File: config.mk
export PLATFORM = asap7
export DESIGN_NAME = lfsr_seq_ctrl
export DESIGN_NICKNAME = d
export VERILOG_FILES = /design/src/rtl/lfsr_seq_ctrl_pkg.sv /design/src/rtl/lfsr_seq_ctrl_shift_reg.sv /design/src/rtl/lfsr_seq_ctrl.sv
export SDC_FILE = /design/constraint.sdc
export NUM_CORES = 1
export LEC_CHECK = 0
export ABC_AREA = 0
export BUFFER_PORTS_ARGS = -buffer_cell BUFx4_ASAP7_75t_R
export CAP_MARGIN = 20
export CORE_MARGIN = 2.5
export CORE_UTILIZATION = 55
export CORNER = WC
export CTS_CLUSTER_DIAMETER = 10
export CTS_CLUSTER_SIZE = 16
export DETAILED_ROUTE_END_ITERATION = 10
export HOLD_SLACK_MARGIN = 10.0
export MAX_ROUTING_LAYER = M5
export PLACE_DENSITY = 0.78
export REMOVE_ABC_BUFFERS = 1
export SLEW_MARGIN = 0
export SYNTH_ARGS = -nofsm -noshare
export SYNTH_HDL_FRONTEND = slang
export SYNTH_HIERARCHICAL = 1
export SYNTH_MINIMUM_KEEP_SIZE = 0
export SYNTH_SLANG_ARGS = --single-unit
File: constraint.sdc
# times in ps, capacitances in fF
create_clock -name clk_i -period 740 [get_ports clk_i]
set_input_delay 111 -clock clk_i [delete_from_list [all_inputs] [get_ports clk_i]]
set_output_delay 111 -clock clk_i [all_outputs]
set_load 1 [all_outputs]
File: src/rtl/lfsr_seq_ctrl_pkg.sv
// lfsr_seq_ctrl_pkg: shared FSM state codes and default feedback masks for the LFSR sequencer
package lfsr_seq_ctrl_pkg;

  typedef enum logic [1:0] {
    S_IDLE  = 2'd0,
    S_ARMED = 2'd1,
    S_RUN   = 2'd2
  } state_t;

  // Maximal-length feedback masks for widths 3..8; other widths fall back to the 4-bit mask.
  function automatic logic [15:0] default_taps(input int w);
    case (w)
      3:       return 16'b110;
      5:       return 16'b10100;
      6:       return 16'b110000;
      7:       return 16'b1100000;
      8:       return 16'b10111000;
      default: return 16'b1100;
    endcase
  endfunction

endpackage

File: src/rtl/lfsr_seq_ctrl_shift_reg.sv
// lfsr_shift_reg: Fibonacci LFSR state register with load, shift and combinational next state
module lfsr_shift_reg
  import lfsr_seq_ctrl_pkg::*;
#(
  parameter int               WIDTH = 4,
  parameter logic [WIDTH-1:0] TAPS  = WIDTH'(default_taps(WIDTH))
) (
  input  logic             clk_i,
  input  logic             rst_ni,
  input  logic             load_i,
  input  logic [WIDTH-1:0] seed_i,
  input  logic             shift_i,
  output logic [WIDTH-1:0] q_o,
  output logic [WIDTH-1:0] nxt_o
);

  logic [WIDTH-1:0] q_q;

  assign nxt_o = {q_q[WIDTH-2:0], ^(q_q & TAPS)};
  assign q_o   = q_q;

  // Load wins over shift so a rewind or reseed is never lost to a concurrent step.
  always_ff @(posedge clk_i) begin
    if (!rst_ni) q_q <= '0;
    else if (load_i) q_q <= seed_i;
    else if (shift_i) q_q <= nxt_o;
  end

endmodule

File: src/rtl/lfsr_seq_ctrl.sv
// lfsr_seq_ctrl: seedable LFSR stream with valid/ready output and period measurement
module lfsr_seq_ctrl
  import lfsr_seq_ctrl_pkg::*;
#(
  parameter int               WIDTH = 4,
  parameter logic [WIDTH-1:0] TAPS  = WIDTH'(default_taps(WIDTH)),
  parameter int               CNT_W = WIDTH
) (
  input  logic             clk_i,
  input  logic             rst_ni,
  input  logic             seed_valid_i,
  input  logic [WIDTH-1:0] seed_i,
  output logic             seed_ready_o,
  input  logic             start_i,
  input  logic             stop_i,
  output logic             out_valid_o,
  input  logic             out_ready_i,
  output logic [WIDTH-1:0] out_data_o,
  output logic             out_bit_o,
  output logic             period_done_o,
  output logic [CNT_W-1:0] period_len_o,
  output logic             seed_err_o
);

  state_t           state_q, state_d;
  logic [WIDTH-1:0] seed_q, seed_d, lfsr, lfsr_nxt;
  logic [CNT_W-1:0] cnt_q, cnt_d, len_q, len_d;
  logic             err_q, err_d;
  logic             seed_acc, seed_good, xfer, wrap, stop_run;

  assign seed_ready_o  = state_q != S_RUN;
  assign out_valid_o   = state_q == S_RUN;
  assign out_data_o    = lfsr;
  assign out_bit_o     = lfsr[WIDTH-1];
  assign period_done_o = wrap;
  assign period_len_o  = len_q;
  assign seed_err_o    = err_q;

  assign seed_acc  = seed_valid_i && seed_ready_o;
  assign seed_good = seed_acc && |seed_i;
  assign xfer      = out_valid_o && out_ready_i;
  assign wrap      = xfer && lfsr_nxt == seed_q;
  assign stop_run  = out_valid_o && stop_i;

  // A stop rewinds to the stored seed; otherwise a good seed loads the register.
  lfsr_shift_reg #(.WIDTH(WIDTH), .TAPS(TAPS)) u_sr (
    .clk_i   (clk_i),
    .rst_ni  (rst_ni),
    .load_i  (seed_good || stop_run),
    .seed_i  (stop_run ? seed_q : seed_i),
    .shift_i (xfer),
    .q_o     (lfsr),
    .nxt_o   (lfsr_nxt)
  );

  // Next-state for the FSM, seed, step counter, period length and sticky seed error.
  always_comb begin
    state_d = state_q == S_IDLE  ? (seed_good ? S_ARMED : S_IDLE) :
              state_q == S_ARMED ? (start_i ? S_RUN : S_ARMED) :
                                   (stop_i ? S_ARMED : S_RUN);
    seed_d  = seed_good ? seed_i : seed_q;
    err_d   = seed_acc ? ~|seed_i : err_q;
    cnt_d   = stop_run || wrap ? '0 : xfer ? cnt_q + 1'b1 : cnt_q;
    len_d   = wrap ? cnt_q + 1'b1 : len_q;
  end

  // Control state register with synchronous active-low reset.
  always_ff @(posedge clk_i) begin
    if (!rst_ni) begin
      state_q <= S_IDLE;
      seed_q  <= '0;
      cnt_q   <= '0;
      len_q   <= '0;
      err_q   <= 1'b0;
    end else begin
      state_q <= state_d;
      seed_q  <= seed_d;
      cnt_q   <= cnt_d;
      len_q   <= len_d;
      err_q   <= err_d;
    end
  end

endmodule

# Word-level counts from Yosys, hierarchy flattened
# Cells that the tools add are included.
dict set report word_totals {
  elab_cells 33
  regBits 19
  output_inout_bits 13
}
dict set report classes {
  addsub 1
  n_mux 8
  reduce_logical 13
  n_bitwise 1
  eq_ne 4
}
# operator count
set op_table {}
lappend op_table {{$mux 4} 3}
lappend op_table {{$mux 2} 4}
lappend op_table {{$logic_and 1x1->1} 5}
lappend op_table {{$add 4x1->4 const B} 1}
lappend op_table {{$eq 4x4->1} 1}
lappend op_table {{$reduce_or 4->1} 1}
lappend op_table {{$reduce_xor 4->1} 1}
lappend op_table {{$eq 2x1->1 const B} 1}
lappend op_table {{$eq 2x2->1 const B} 1}
lappend op_table {{$logic_not 2->1} 1}
lappend op_table {{$logic_or 1x1->1} 2}
lappend op_table {{$ne 2x2->1 const B} 1}
lappend op_table {{$reduce_bool 2->1} 1}
lappend op_table {{$reduce_or 2->1} 1}
lappend op_table {{$logic_not 1->1} 1}
lappend op_table {{$mux 1} 1}
lappend op_table {{$not 1->1} 1}

# Depth between registers and ports, before layout
# Gate-level depths: netlist of the first run.
dict set report depth {
  word_depth 5
  mapped_depth 7
  depth_no_buf 6
}

# Hierarchy
# Netlist of the first run, hierarchy kept.
# mod instances cells_per_inst area_per_inst_um2
set modules_own_cells {}
lappend modules_own_cells {lfsr_seq_ctrl 1 103 12.874}
lappend modules_own_cells {lfsr_shift_reg 1 32 3.426}

# Worst setup path before layout of the first run
# OpenSTA, ideal clock, no wires.
dict set report synth_path {
  path_type {reg2out}
  from {register u_sr.q_q[3] (netlist: u_sr/q_o[3])}
  to {output port period_done_o}
  setup_slack_ps 328.8
  t_required_ps 629.0
  path_stages_with_launch 6
  arrival_time_ps 300.2
  path_cell_list {DFFHQNx1 -> XOR2x2 -> XOR2x2 -> AND4x2 -> NAND2x2 -> INVx1}
}
dict set report synth_between {
  elab_chain_cells 3
}
# item line
set synth_lines {}
lappend synth_lines {{from (decl)} lfsr_seq_ctrl_shift_reg.sv:17} ;# logic [WIDTH-1:0] q_q;
lappend synth_lines {{from (signal assigned)} lfsr_seq_ctrl_shift_reg.sv:25} ;# else if (load_i) q_q <= seed_i;
lappend synth_lines {{from (signal assigned)} lfsr_seq_ctrl_shift_reg.sv:26} ;# else if (shift_i) q_q <= nxt_o;
lappend synth_lines {{$reduce_xor 4->1} lfsr_seq_ctrl_shift_reg.sv:19} ;# assign nxt_o = {q_q[WIDTH-2:0], ^(q_q & TAPS)};
lappend synth_lines {{via lfsr_nxt[0]} lfsr_seq_ctrl.sv:26} ;# logic [WIDTH-1:0] seed_q, seed_d, lfsr, lfsr_nxt;
lappend synth_lines {{$eq 4x4->1} lfsr_seq_ctrl.sv:42} ;# assign wrap = xfer && lfsr_nxt == seed_q;
lappend synth_lines {{$logic_and 1x1->1} lfsr_seq_ctrl.sv:42}
lappend synth_lines {{to (decl)} lfsr_seq_ctrl.sv:20} ;# output logic period_done_o,
# The timed path passes the listed nets, and every way through them passes these cells.

# Final worst setup path of the first run
# Same ends and word-level chain as after synthesis.

==> summary.md, run 1 <==
| Metric | Value |
|---|---|
| Register area | 5.54 um2 |
| Synth area leaders | DFFHQNx1 (34%), AO21x1 (8.6%), NOR2x1 (5.9%), XOR2x2 (5.9%), INVx1 (5.4%) |
| Sw Ratio | 0.262 |
| Slew Limit Headroom | 0.523 |
| Placed instance count | 182 |
| Final std cells w/o fill | 186 |
| Worst path required time | 629 ps |
| Routed M2 length | 105 um |
| Fin nets | 159 |
| I/O Pins | 23 |
| N_diodes | 0 |
| Setup repair bufs after CTS | 0 |
| CP max-delay cell | DFFHQNx1 |
| DP HPWL | 239 um |
| First-pass GRT wire length | 481 um |
| Post-Route Skew | 5.67 ps |
| Vias | 1,095 |
| Clock latency on the worst-skew pair | 69 ps |
| Total die area | 109 um2 |
| TritonRoute pass-1 iters | 3 |
| Fraction of layout cells with a size suffix above 1 | 0.378 |
| Area delta synth->final | 16.2% |
| Area of the multi-input gates | 8.53 um2 |
| FMAX | 1840 MHz |
| Most used cell, CP | XOR2x2 |
| Critical path, cell by cell | XOR2x2 > XOR2x2 > AND4x2 > NAND2x2 > INVx1 > BUFx4 |
| Initial Utilization | 0.588 |
| Via density | 5.89 |
| Final worst-path cycle share | 0.735 |
| Die Y | 10.4 um |
| Combinational power share | 0.220 |
| R2R cell count | 6 |
| Internal power | 0.0000396 W |
| Clk pwr share | 0.283 |
| TritonCTS clock tree | done |
| Status | finished, final reports clean |
| Antenna Nets Post-Route | 0 |
| PostCTS Resize Cnt | 0 |
| Max-Cap Viols | 0 |
| CP max stage delay | 104 ps |
| Worst vdd ir | 0.00165 V |
| Syn. warnings | 33 |
| Syn Area/Cell | 0.121 um2 |
| Syn Inst Count | 135 |
| CP Launch Type | flop |
| Root buf cell | BUFx2 |
| CP endpoint kind | output port |
| Final min period | 544 ps |
| Register area share after synthesis | 0.340 |
| CTS Hold Bufs | 0 |
| Yosys reg bits | 19 |
| WL/cell | 1.55 um |
| Synth Flop Type | DFFHQNx1 |
| Remaining DRCs | 0 |
| Setup CP Type | reg2out |
| Clock transition at the registers of the reported paths | 53 ps |
| TritonCTS buffer count | 3 |
| Fillers | 165 |
| Crit path DAT | 433 ps |
| Placer Congestion | 0.535 |
| Vias in the first global route | 1,025 |
| Congestion Overflow GR | 0 |
| Fin. Hold Viols | 0 |
| RSZ-0062 raised after global routing | no |
| M3 routed WL | 133 um |
| 1st-iter DRT viols | 32 |
| PD cells | 2850 nW/um2 |
| Wirelength, routed | 288 um |
| H-tree Lvls | 1 |
| Psw | 0.0000141 W |
| Synth top cells by count | INVx1 (20), DFFHQNx1 (19), AO21x1 (16) |
| Share of flip-flops with an asynchronous set or reset | 0 |
| Largest net degree at the start of global routing | 25 |
| IO buf count | 22 |
| Setup TNS | 0 ps |
| CP max FO | 9 |
| Max Slew Vio Count | 0 |
| Part of the power in registers | 0.497 |
| Tot GR Track Use | 0.0436 |
| Hold Path Depth | 3 |
| Cell leakage power | 261 nW |
| Clock sink count | 19 |
| Core Area | 27.7 um2 |
| Top-area cell type share of the netlist area | 0.340 |
| M4 WL post-DR | 39 um |
| Worst Tran Pin Value | 153 ps |
| Syn Std Cell Area | 16.3 um2 |
| Clock Path Buffers | 2 |
| Hold crit path type | in2reg |
| Die Wd | 10.4 um |
| Top-count cell post-synth | INVx1 |
| Cell taking the most area after synthesis | DFFHQNx1 |
| Yosys cell types | 29 |
| Setup violators final | 0 |
| Site row count | 19 |
-- final timing paths --
check / slack [ps] / endpoint / start
max: 196 / period_done_o / u_sr/q_o[3]
min: 85 / state_q[0] / stop_i
max reg2reg: 312 / u_sr/q_o[0] / state_q[0]
min reg2reg: 110 / state_q[0] / state_q[1]
-- power groups by stage --
stage / Sequential [W] / Clock, W / Combinational [W]
2_1_floorplan: 0.0000277 / 0 / 0.00000821
3_3_place_gp: 0.0000278 / 0 / 0.0000118
3_5_place_dp: 0.0000279 / 0 / 0.0000119
4_1_cts: 0.0000268 / 0.0000154 / 0.0000120
5_1_grt: 0.0000269 / 0.0000162 / 0.0000125
6_report: 0.0000268 / 0.0000153 / 0.0000119
-- registers in the layout, summed over array words and instances, names as in the netlist --
register / flops
cnt_q: 4
period_len_o: 4
u_sr/q_o: 4
seed_q: 4
state_q: 2
seed_err_o: 1
-- worst max-delay path, delay by kind of cell (launching register included) --
family                    cells  cell delay (ps)
buffers and inverters         2               54
and+or+nand+nor               2              100
xor gates and xnor gates      2              106
DFF                           1              104
-- logic make-up (layout without fill, tap and decap cells) --
| logic type | count (synthesis) | after routing | share of synthesized area |
|---|---|---|---|
| DFF | 19 | 19 | 0.340 |
| and+or+nand+nor | 45 | 45 | 0.263 |
| xor gates and xnor gates | 9 | 9 | 0.0903 |
| AOI/OAI and AO/OA | 27 | 27 | 0.170 |
| buffers and inverters | 35 | 48 | 0.137 |
-- layer usage --
metal  GRT usage  vias to the layer above  share of wire
M7             -                        -              0
M6             -                        0              0
M5        0.0114                        0          0.035
M4        0.0262                       13           0.14
M3        0.0635                       44           0.46
M2        0.0637                      574           0.36
M1             -                      464              -
-- layout make-up --
| cell class | count | area share |
|---|---|---|
| Clock buffer | 4 | 0.0223 |
| Inverter | 22 | 0.0577 |
| Multi-Input combinational cell | 81 | 0.450 |
| Sequential cell | 19 | 0.293 |
| Tap cell | 38 | 0.0585 |
| Timing Repair Buffer | 22 | 0.119 |
-- per-stage QoR --
stage	hold WS (ps)	setup WS, ps	power, W	util	instance area, um2
4_1_cts	82.7	196	0.0000542	0.684	18.9
5_1_grt	82.3	183	0.0000557	0.684	18.9
3_3_place_gp	110	290	0.0000396	0.668	18.5
3_5_place_dp	111	282	0.0000398	0.668	18.5
2_1_floorplan	103	329	0.0000359	-	15.2
6_report	84.5	196	0.0000540	0.684	18.9
-- cell usage in the layout (no fill, tap or decap) --
cell type  Yosys  final
NAND2x1        6      6
AO21x1        16     16
BUFx2          8      3
DFFHQNx1      19     19
AOI211x1       1      1
OAI21x1        2      2
AND5x1         3      3
AND4x1         2      2
OA211x2        4      4
BUFx10         0      1
AND4x2         5      5
INVx8          1      1
OR3x1          2      2
OA21x2         1      1
NAND2x2        1      1
AND2x2         6      6
XOR2x2         6      6
XNOR2x1        1      1
NOR2x1        11     11
XOR2x1         1      1
BUFx4          0     22
OR2x2          1      1
AO221x2        1      1
OR3x2          2      2
INVx1         20     20
XNOR2x2        1      1
AND3x1         6      6
AO32x1         2      2
INVx3          1      1
Note: power is estimated with default switching activity, not from simulation.
==> run 2, diff against run 1 <==
--- a/config.mk
+++ b/config.mk
@@ -5,18 +5,18 @@
 export SDC_FILE = /design/constraint.sdc
 export NUM_CORES = 1
 export LEC_CHECK = 0
-export ABC_AREA = 0
+export ABC_AREA = 1
 export BUFFER_PORTS_ARGS = -buffer_cell BUFx4_ASAP7_75t_R
 export CAP_MARGIN = 20
 export CORE_MARGIN = 2.5
-export CORE_UTILIZATION = 55
+export CORE_UTILIZATION = 50
 export CORNER = WC
 export CTS_CLUSTER_DIAMETER = 10
 export CTS_CLUSTER_SIZE = 16
 export DETAILED_ROUTE_END_ITERATION = 10
 export HOLD_SLACK_MARGIN = 10.0
 export MAX_ROUTING_LAYER = M5
-export PLACE_DENSITY = 0.78
+export PLACE_DENSITY = 0.74
 export REMOVE_ABC_BUFFERS = 1
 export SLEW_MARGIN = 0
 export SYNTH_ARGS = -nofsm -noshare
==> constraint.sdc (replaced) <==
# times in ps, capacitances in fF
create_clock -name clk_i -period 470 [get_ports clk_i]
set_input_delay 70.5 -clock clk_i [delete_from_list [all_inputs] [get_ports clk_i]]
set_output_delay 70.5 -clock clk_i [all_outputs]
set_load 1 [all_outputs]
==> run 2 against run 1 <==
First-iteration DRC count fell by 44%. Final area is 13% higher. Register-to-register slack got worse by 260 ps. Global-route usage decreased by 0.17 points. Combinational power grew 120%. Hold slack lost 42 ps. Clock skew up 0.55 ps. Final cell count is 13% higher. Via count is 6.1% higher. Largest power group unchanged.
==> summary.md, run 2 <==
| Metric | Value |
|---|---|
| Internal power | 0.0000585 W |
| Commonest cells after routing, fill and taps aside | BUFx4 (22), NOR2x1 (20), INVx1 (19) |
| Fin. Hold Viols | 0 |
| IO buf count | 22 |
| Fillers | 184 |
| Hold Path Depth | 2 |
| Grt M4 use | 0.0211 |
| Vias | 1,162 |
| Die Wd | 10.9 um |
| CTS Hold Bufs | 0 |
| M2 usage | 0.0601 |
| Synth top cells by count | NOR2x1 (20), DFFHQNx1 (19), INVx1 (19) |
| Vias in the first global route | 1,159 |
| Clock sink count | 19 |
| Antenna Nets Post-Route | 0 |
| Site row count | 21 |
| Cell family with most CP delay | XOR/XNOR gates |
| Part of the power in registers | 0.486 |
| CP max stage delay | 94 ps |
| H-tree Lvls | 1 |
| RSZ-0062 raised after global routing | no |
| WL/cell | 1.45 um |
| Hold Path Origin | rst_ni |
| Syn Inst Count | 142 |
| Core Area | 33.4 um2 |
| Syn. warnings | 33 |
| TritonCTS clock tree | done |
| Clock Path Buffers | 2 |
| M3 routed WL | 147 um |
| Tot GR Track Use | 0.0419 |
| First-pass GRT wire length | 509 um |
| Setup CP Type | reg2out |
| Sw Ratio | 0.315 |
| PD cells | 4000 nW/um2 |
| Worst path required time | 400 ps |
| Max-Cap Viols | 0 |
| I/O Pins | 23 |
| Syn Std Cell Area | 17.6 um2 |
| Crit path buffers/inverters | 2 |
| Via density | 5.53 |
| TritonRoute pass-1 iters | 2 |
| Final hold slack | 42.1 ps |
| Reg-to-Reg End | u_sr/q_o[3] |
| Slew Limit Headroom | 0.620 |
| Max Slew Vio Count | 0 |
| Top-count cell post-synth | NOR2x1 |
| Total die area | 120 um2 |
| Fin nets | 179 |
| Worst r2r src | state_q[0] |
| CP max-delay cell | DFFHQNx1 |
| Post-Route Skew | 6.22 ps |
| Final std cells w/o fill | 210 |
| Remaining DRCs | 0 |
| CP Launch Type | flop |
| Syn Area/Cell | 0.124 um2 |
| Psw | 0.0000270 W |
| Placed instance count | 203 |
| CP endpoint kind | output port |
| Commonest non-fill, non-tap cell in the layout | BUFx4 |
| Routed M2 length | 109 um |
| Synth area leaders | DFFHQNx1 (31%), NOR2x1 (9.9%), AOI21x1 (9.9%), NAND2x1 (6.0%), INVx1 (4.7%) |
| Largest net degree at the start of global routing | 11 |
| 1st-iter DRT viols | 18 |
| Register area share after synthesis | 0.315 |
| Clk pwr share | 0.208 |
| R2R cell count | 8 |
| Clock latency on the worst-skew pair | 67 ps |
| Wirelength, routed | 304 um |
| Combinational power share | 0.306 |
| M4 WL post-DR | 31 um |
| N_diodes | 0 |
| Placer Congestion | 0.522 |
| Initial Utilization | 0.527 |
| Yosys reg bits | 19 |
| Worst vdd ir | 0.00321 V |
| DP HPWL | 265 um |
| TritonCTS buffer count | 3 |
| Share of flip-flops with an asynchronous set or reset | 0 |
| Setup TNS | 0 ps |
| Grt M3 use | 0.0620 |
| CP max FO | 2 |
| Root buf cell | BUFx2 |
| Setup slack, reg-to-reg | 53 ps |
| Worst Tran Pin Value | 122 ps |
| Grt peak-use layer | M3 |
| Yosys cell types | 22 |
| Cell taking the most area after synthesis | DFFHQNx1 |
| Fraction of layout cells with a size suffix above 1 | 0.357 |
| Final worst-path cycle share | 0.947 |
| Synth Flop Type | DFFHQNx1 |
| Congestion Overflow GR | 0 |
| Setup violators final | 0 |
| Area delta synth->final | 21.9% |
| Hold crit path type | in2reg |
| Clock transition at the registers of the reported paths | 50 ps |
| Hold path endpoint | seed_q[1] |
| Critical path, cell by cell | XOR2x2 > XNOR2x2 > NOR2x2 > INVx1 > NOR2x1 > BUFx4 |
| Final min period | 445 ps |
| FMAX | 2250 MHz |
| Die Y | 10.9 um |
| Cell leakage power | 267 nW |
| Crit path DAT | 375 ps |
| Status | finished, final reports clean |
| Top-area cell type share of the netlist area | 0.315 |
run 2: cell type report:
class | instances | area (um2) | area share
flip-flops and latches | 19 | 5.55 | 0.259
well taps | 42 | 1.22 | 0.0571
inverters | 22 | 1.08 | 0.0503
multi-input cells | 97 | 10.8 | 0.502
repair buffers | 26 | 2.54 | 0.118
clock buffers | 4 | 0.292 | 0.0136
run 2: worst max-delay path by stage:
stage,cells after the start,start,to
after CTS,6,state_q[1],period_done_o
after detailed placement,5,state_q[0],period_done_o
after global routing,6,state_q[1],period_done_o
after floorplan,7,state_q[0],u_sr/q_o[2]
final,6,u_sr/q_o[2],period_done_o
after global placement,5,state_q[0],period_done_o
run 2: logic make-up (layout without fill, tap and decap cells):
logic type                after synthesis  count (layout)  share of synthesized area
xor gates and xnor gates                8               8                     0.0729
DFF                                    19              19                      0.315
and+or+nand+nor                        53              53                      0.310
buffers and inverters                  26              52                     0.0771
AOI/OAI and AO/OA                      36              36                      0.225
run 2: layer usage:
metal | share of wire | up-vias
M7 | 0 | -
M6 | 0 | 0
M5 | 0.053 | 0
M4 | 0.10 | 15
M3 | 0.48 | 49
M2 | 0.36 | 598
M1 | - | 500
run 2: through the flow:
step	total power [W]	utilization	setup WS, ps	instance area, um2
after floorplan	0.0000617	-	93.8	17.3
after global placement	0.0000682	0.625	63.7	20.8
after detailed placement	0.0000684	0.625	55.8	20.8
after CTS	0.0000860	0.640	11.9	21.4
after global routing	0.0000887	0.643	7.81	21.4
final	0.0000857	0.643	24.9	21.4
run 2: power by group through the flow:
stage	combinational, W	sequential (W)	clock [W]
after CTS	0.0000263	0.0000417	0.0000180
final	0.0000262	0.0000417	0.0000178
after global routing	0.0000276	0.0000418	0.0000193
after floorplan	0.0000183	0.0000434	0
after global placement	0.0000246	0.0000436	0
after detailed placement	0.0000247	0.0000437	0
run 2: timing repair:
action                     CTS  global route
setup buffers                2             1
pin swaps                    1             0
resized for setup            2             1
setup endpoints to repair    1             1
==> run 3, diff against run 2 <==
--- a/config.mk
+++ b/config.mk
@@ -9,14 +9,15 @@
 export BUFFER_PORTS_ARGS = -buffer_cell BUFx4_ASAP7_75t_R
 export CAP_MARGIN = 20
 export CORE_MARGIN = 2.5
-export CORE_UTILIZATION = 50
+export CORE_UTILIZATION = 52
 export CORNER = WC
+export CTS_BUF_LIST = BUFx4_ASAP7_75t_R
 export CTS_CLUSTER_DIAMETER = 10
 export CTS_CLUSTER_SIZE = 16
 export DETAILED_ROUTE_END_ITERATION = 10
 export HOLD_SLACK_MARGIN = 10.0
 export MAX_ROUTING_LAYER = M5
-export PLACE_DENSITY = 0.74
+export PLACE_DENSITY = 0.77
 export REMOVE_ABC_BUFFERS = 1
 export SLEW_MARGIN = 0
 export SYNTH_ARGS = -nofsm -noshare
==> run 3 against run 2 <==
Sequential share of layout area is essentially flat. Critical endpoint unchanged. Register-to-register slack is essentially flat. Die area shrank 2.1%. Clock power grew 31%. Hold slack lost 2.0 ps. Total power grew 6.5%. Largest cell class unchanged. Final area shrank 0.14%.
==> summary.md, run 3 (same netlist as run 2, synthesis figures left out) <==
| Metric | Value |
|---|---|
| Clk pwr share | 0.256 |
| CP endpoint kind | output port |
| DP HPWL | 264 um |
| Wirelength, routed | 302 um |
| PD cells | 4260 nW/um2 |
| Remaining DRCs | 0 |
| Hold crit path type | in2reg |
| Post-Route Skew | 3.80 ps |
| Worst vdd ir | 0.00242 V |
| Site row count | 20 |
| CP max FO | 8 |
| TritonCTS clock tree | done |
| Commonest non-fill, non-tap cell in the layout | BUFx4 |
| Routed M2 length | 104 um |
| Clock sink count | 19 |
| TritonRoute pass-1 iters | 2 |
| 1st-iter DRT viols | 24 |
| Area delta synth->final | 21.7% |
| M3 routed WL | 158 um |
| CP Launch Type | flop |
| IO buf count | 22 |
| RSZ-0062 raised after global routing | no |
| Worst path required time | 400 ps |
| R2R cell count | 8 |
| Commonest cells after routing, fill and taps aside | BUFx4 (26), NOR2x1 (20), INVx1 (19) |
| Setup violators final | 0 |
| Core Area | 31.2 um2 |
| First-pass GRT wire length | 495 um |
| Fraction of layout cells with a size suffix above 1 | 0.353 |
| CP startpoint | state_q[1] |
| Crit path DAT | 384 ps |
| FMAX | 2200 MHz |
| Reg-to-Reg End | u_sr/q_o[0] |
| Max Slew Vio Count | 0 |
| Initial Utilization | 0.564 |
| Fillers | 164 |
| Fin. Hold Viols | 0 |
| Worst Tran Pin Value | 121 ps |
| Placer Congestion | 0.514 |
| Clock transition at the registers of the reported paths | 33 ps |
| Part of the power in registers | 0.458 |
| Total die area | 117 um2 |
| Clock latency on the worst-skew pair | 74 ps |
| WL/cell | 1.46 um |
| Internal power | 0.0000637 W |
| Setup TNS | 0 ps |
| Sw Ratio | 0.299 |
| Cell leakage power | 268 nW |
| N_diodes | 0 |
| Final min period | 454 ps |
| TritonCTS buffer count | 3 |
| Grt M3 use | 0.0709 |
| M2 usage | 0.0595 |
| Setup slack, reg-to-reg | 52 ps |
| Grt peak-use layer | M3 |
| Combinational power share | 0.286 |
| Grt M4 use | 0.0241 |
| Max-Cap Viols | 0 |
| Tot GR Track Use | 0.0439 |
| Via density | 5.68 |
| Final worst-path cycle share | 0.967 |
| Clock Path Buffers | 2 |
| Psw | 0.0000273 W |
| H-tree Lvls | 1 |
| Setup CP Type | reg2out |
| Vias in the first global route | 1,162 |
| Final hold slack | 40.1 ps |
| Worst Setup EP | period_done_o |
| Fin nets | 178 |
| I/O Pins | 23 |
| Antenna Nets Post-Route | 0 |
| Root buf cell | BUFx4 |
| M4 WL post-DR | 30 um |
| Largest net degree at the start of global routing | 11 |
| Die Y | 10.8 um |
| Worst r2r src | state_q[0] |
| Congestion Overflow GR | 0 |
| Die Wd | 10.8 um |
| Status | finished, final reports clean |
| Vias | 1,176 |
| Slew Limit Headroom | 0.622 |
-- run 3: metal layers --
layer,up-vias,part of all wire
M5,0,0.030
M1,498,-
M6,0,0
M4,13,0.099
M2,632,0.34
M3,33,0.52
M7,-,0
-- run 3: worst min-delay path by stage --
stage                          start    endpoint  cells after the start
after global routing          rst_ni  state_q[1]                      2
after global placement    seed_err_o  seed_err_o                      1
after detailed placement  seed_err_o  seed_err_o                      1
final                         rst_ni  state_q[1]                      2
after floorplan               rst_ni  state_q[1]                      1
after CTS                     rst_ni  state_q[1]                      2
-- run 3: layout make-up --
cell class	count	area (um2)	area share
inverter	22	1.06	0.0497
clock buffer	4	0.408	0.0191
timing repair buffer	25	2.46	0.115
sequential	19	5.55	0.259
tap	40	1.17	0.0545
multi-input combinational	97	10.8	0.502
-- run 3: power by group through the flow --
stage / clock network, W / registers [W] / logic [W]
after floorplan: 0 / 0.0000434 / 0.0000183
after global placement: 0 / 0.0000436 / 0.0000246
after detailed placement: 0 / 0.0000436 / 0.0000248
after CTS: 0.0000237 / 0.0000419 / 0.0000263
after global routing: 0.0000248 / 0.0000419 / 0.0000274
final: 0.0000234 / 0.0000418 / 0.0000261
-- run 3: stage by stage --
stage	util	worst slack [ps]	instance area, um2	power [W]	cells
detailed placement	0.666	58.4	20.8	0.0000684	201
CTS	0.686	14.6	21.4	0.0000919	207
finish	0.686	15.6	21.4	0.0000913	207
global route	0.686	0.301	21.4	0.0000941	207
floorplan	-	93.8	17.3	0.0000617	138
global placement	0.666	65.4	20.8	0.0000682	201
-- run 3: critical path, stage by stage (launching register included) --
cell and delay (ps):
DFFHQNx1 102, INVx4 29, NAND3x2 32, INVx2 39
NAND2x2 43, NOR2x1 22, BUFx4 42
-- run 3: timing repair --
item                                    4_1_cts  5_1_grt
gates resized for setup                       2        0
hold buffers                                  0        0
endpoints found under the setup margin        1        0
setup buffers                                 2        0
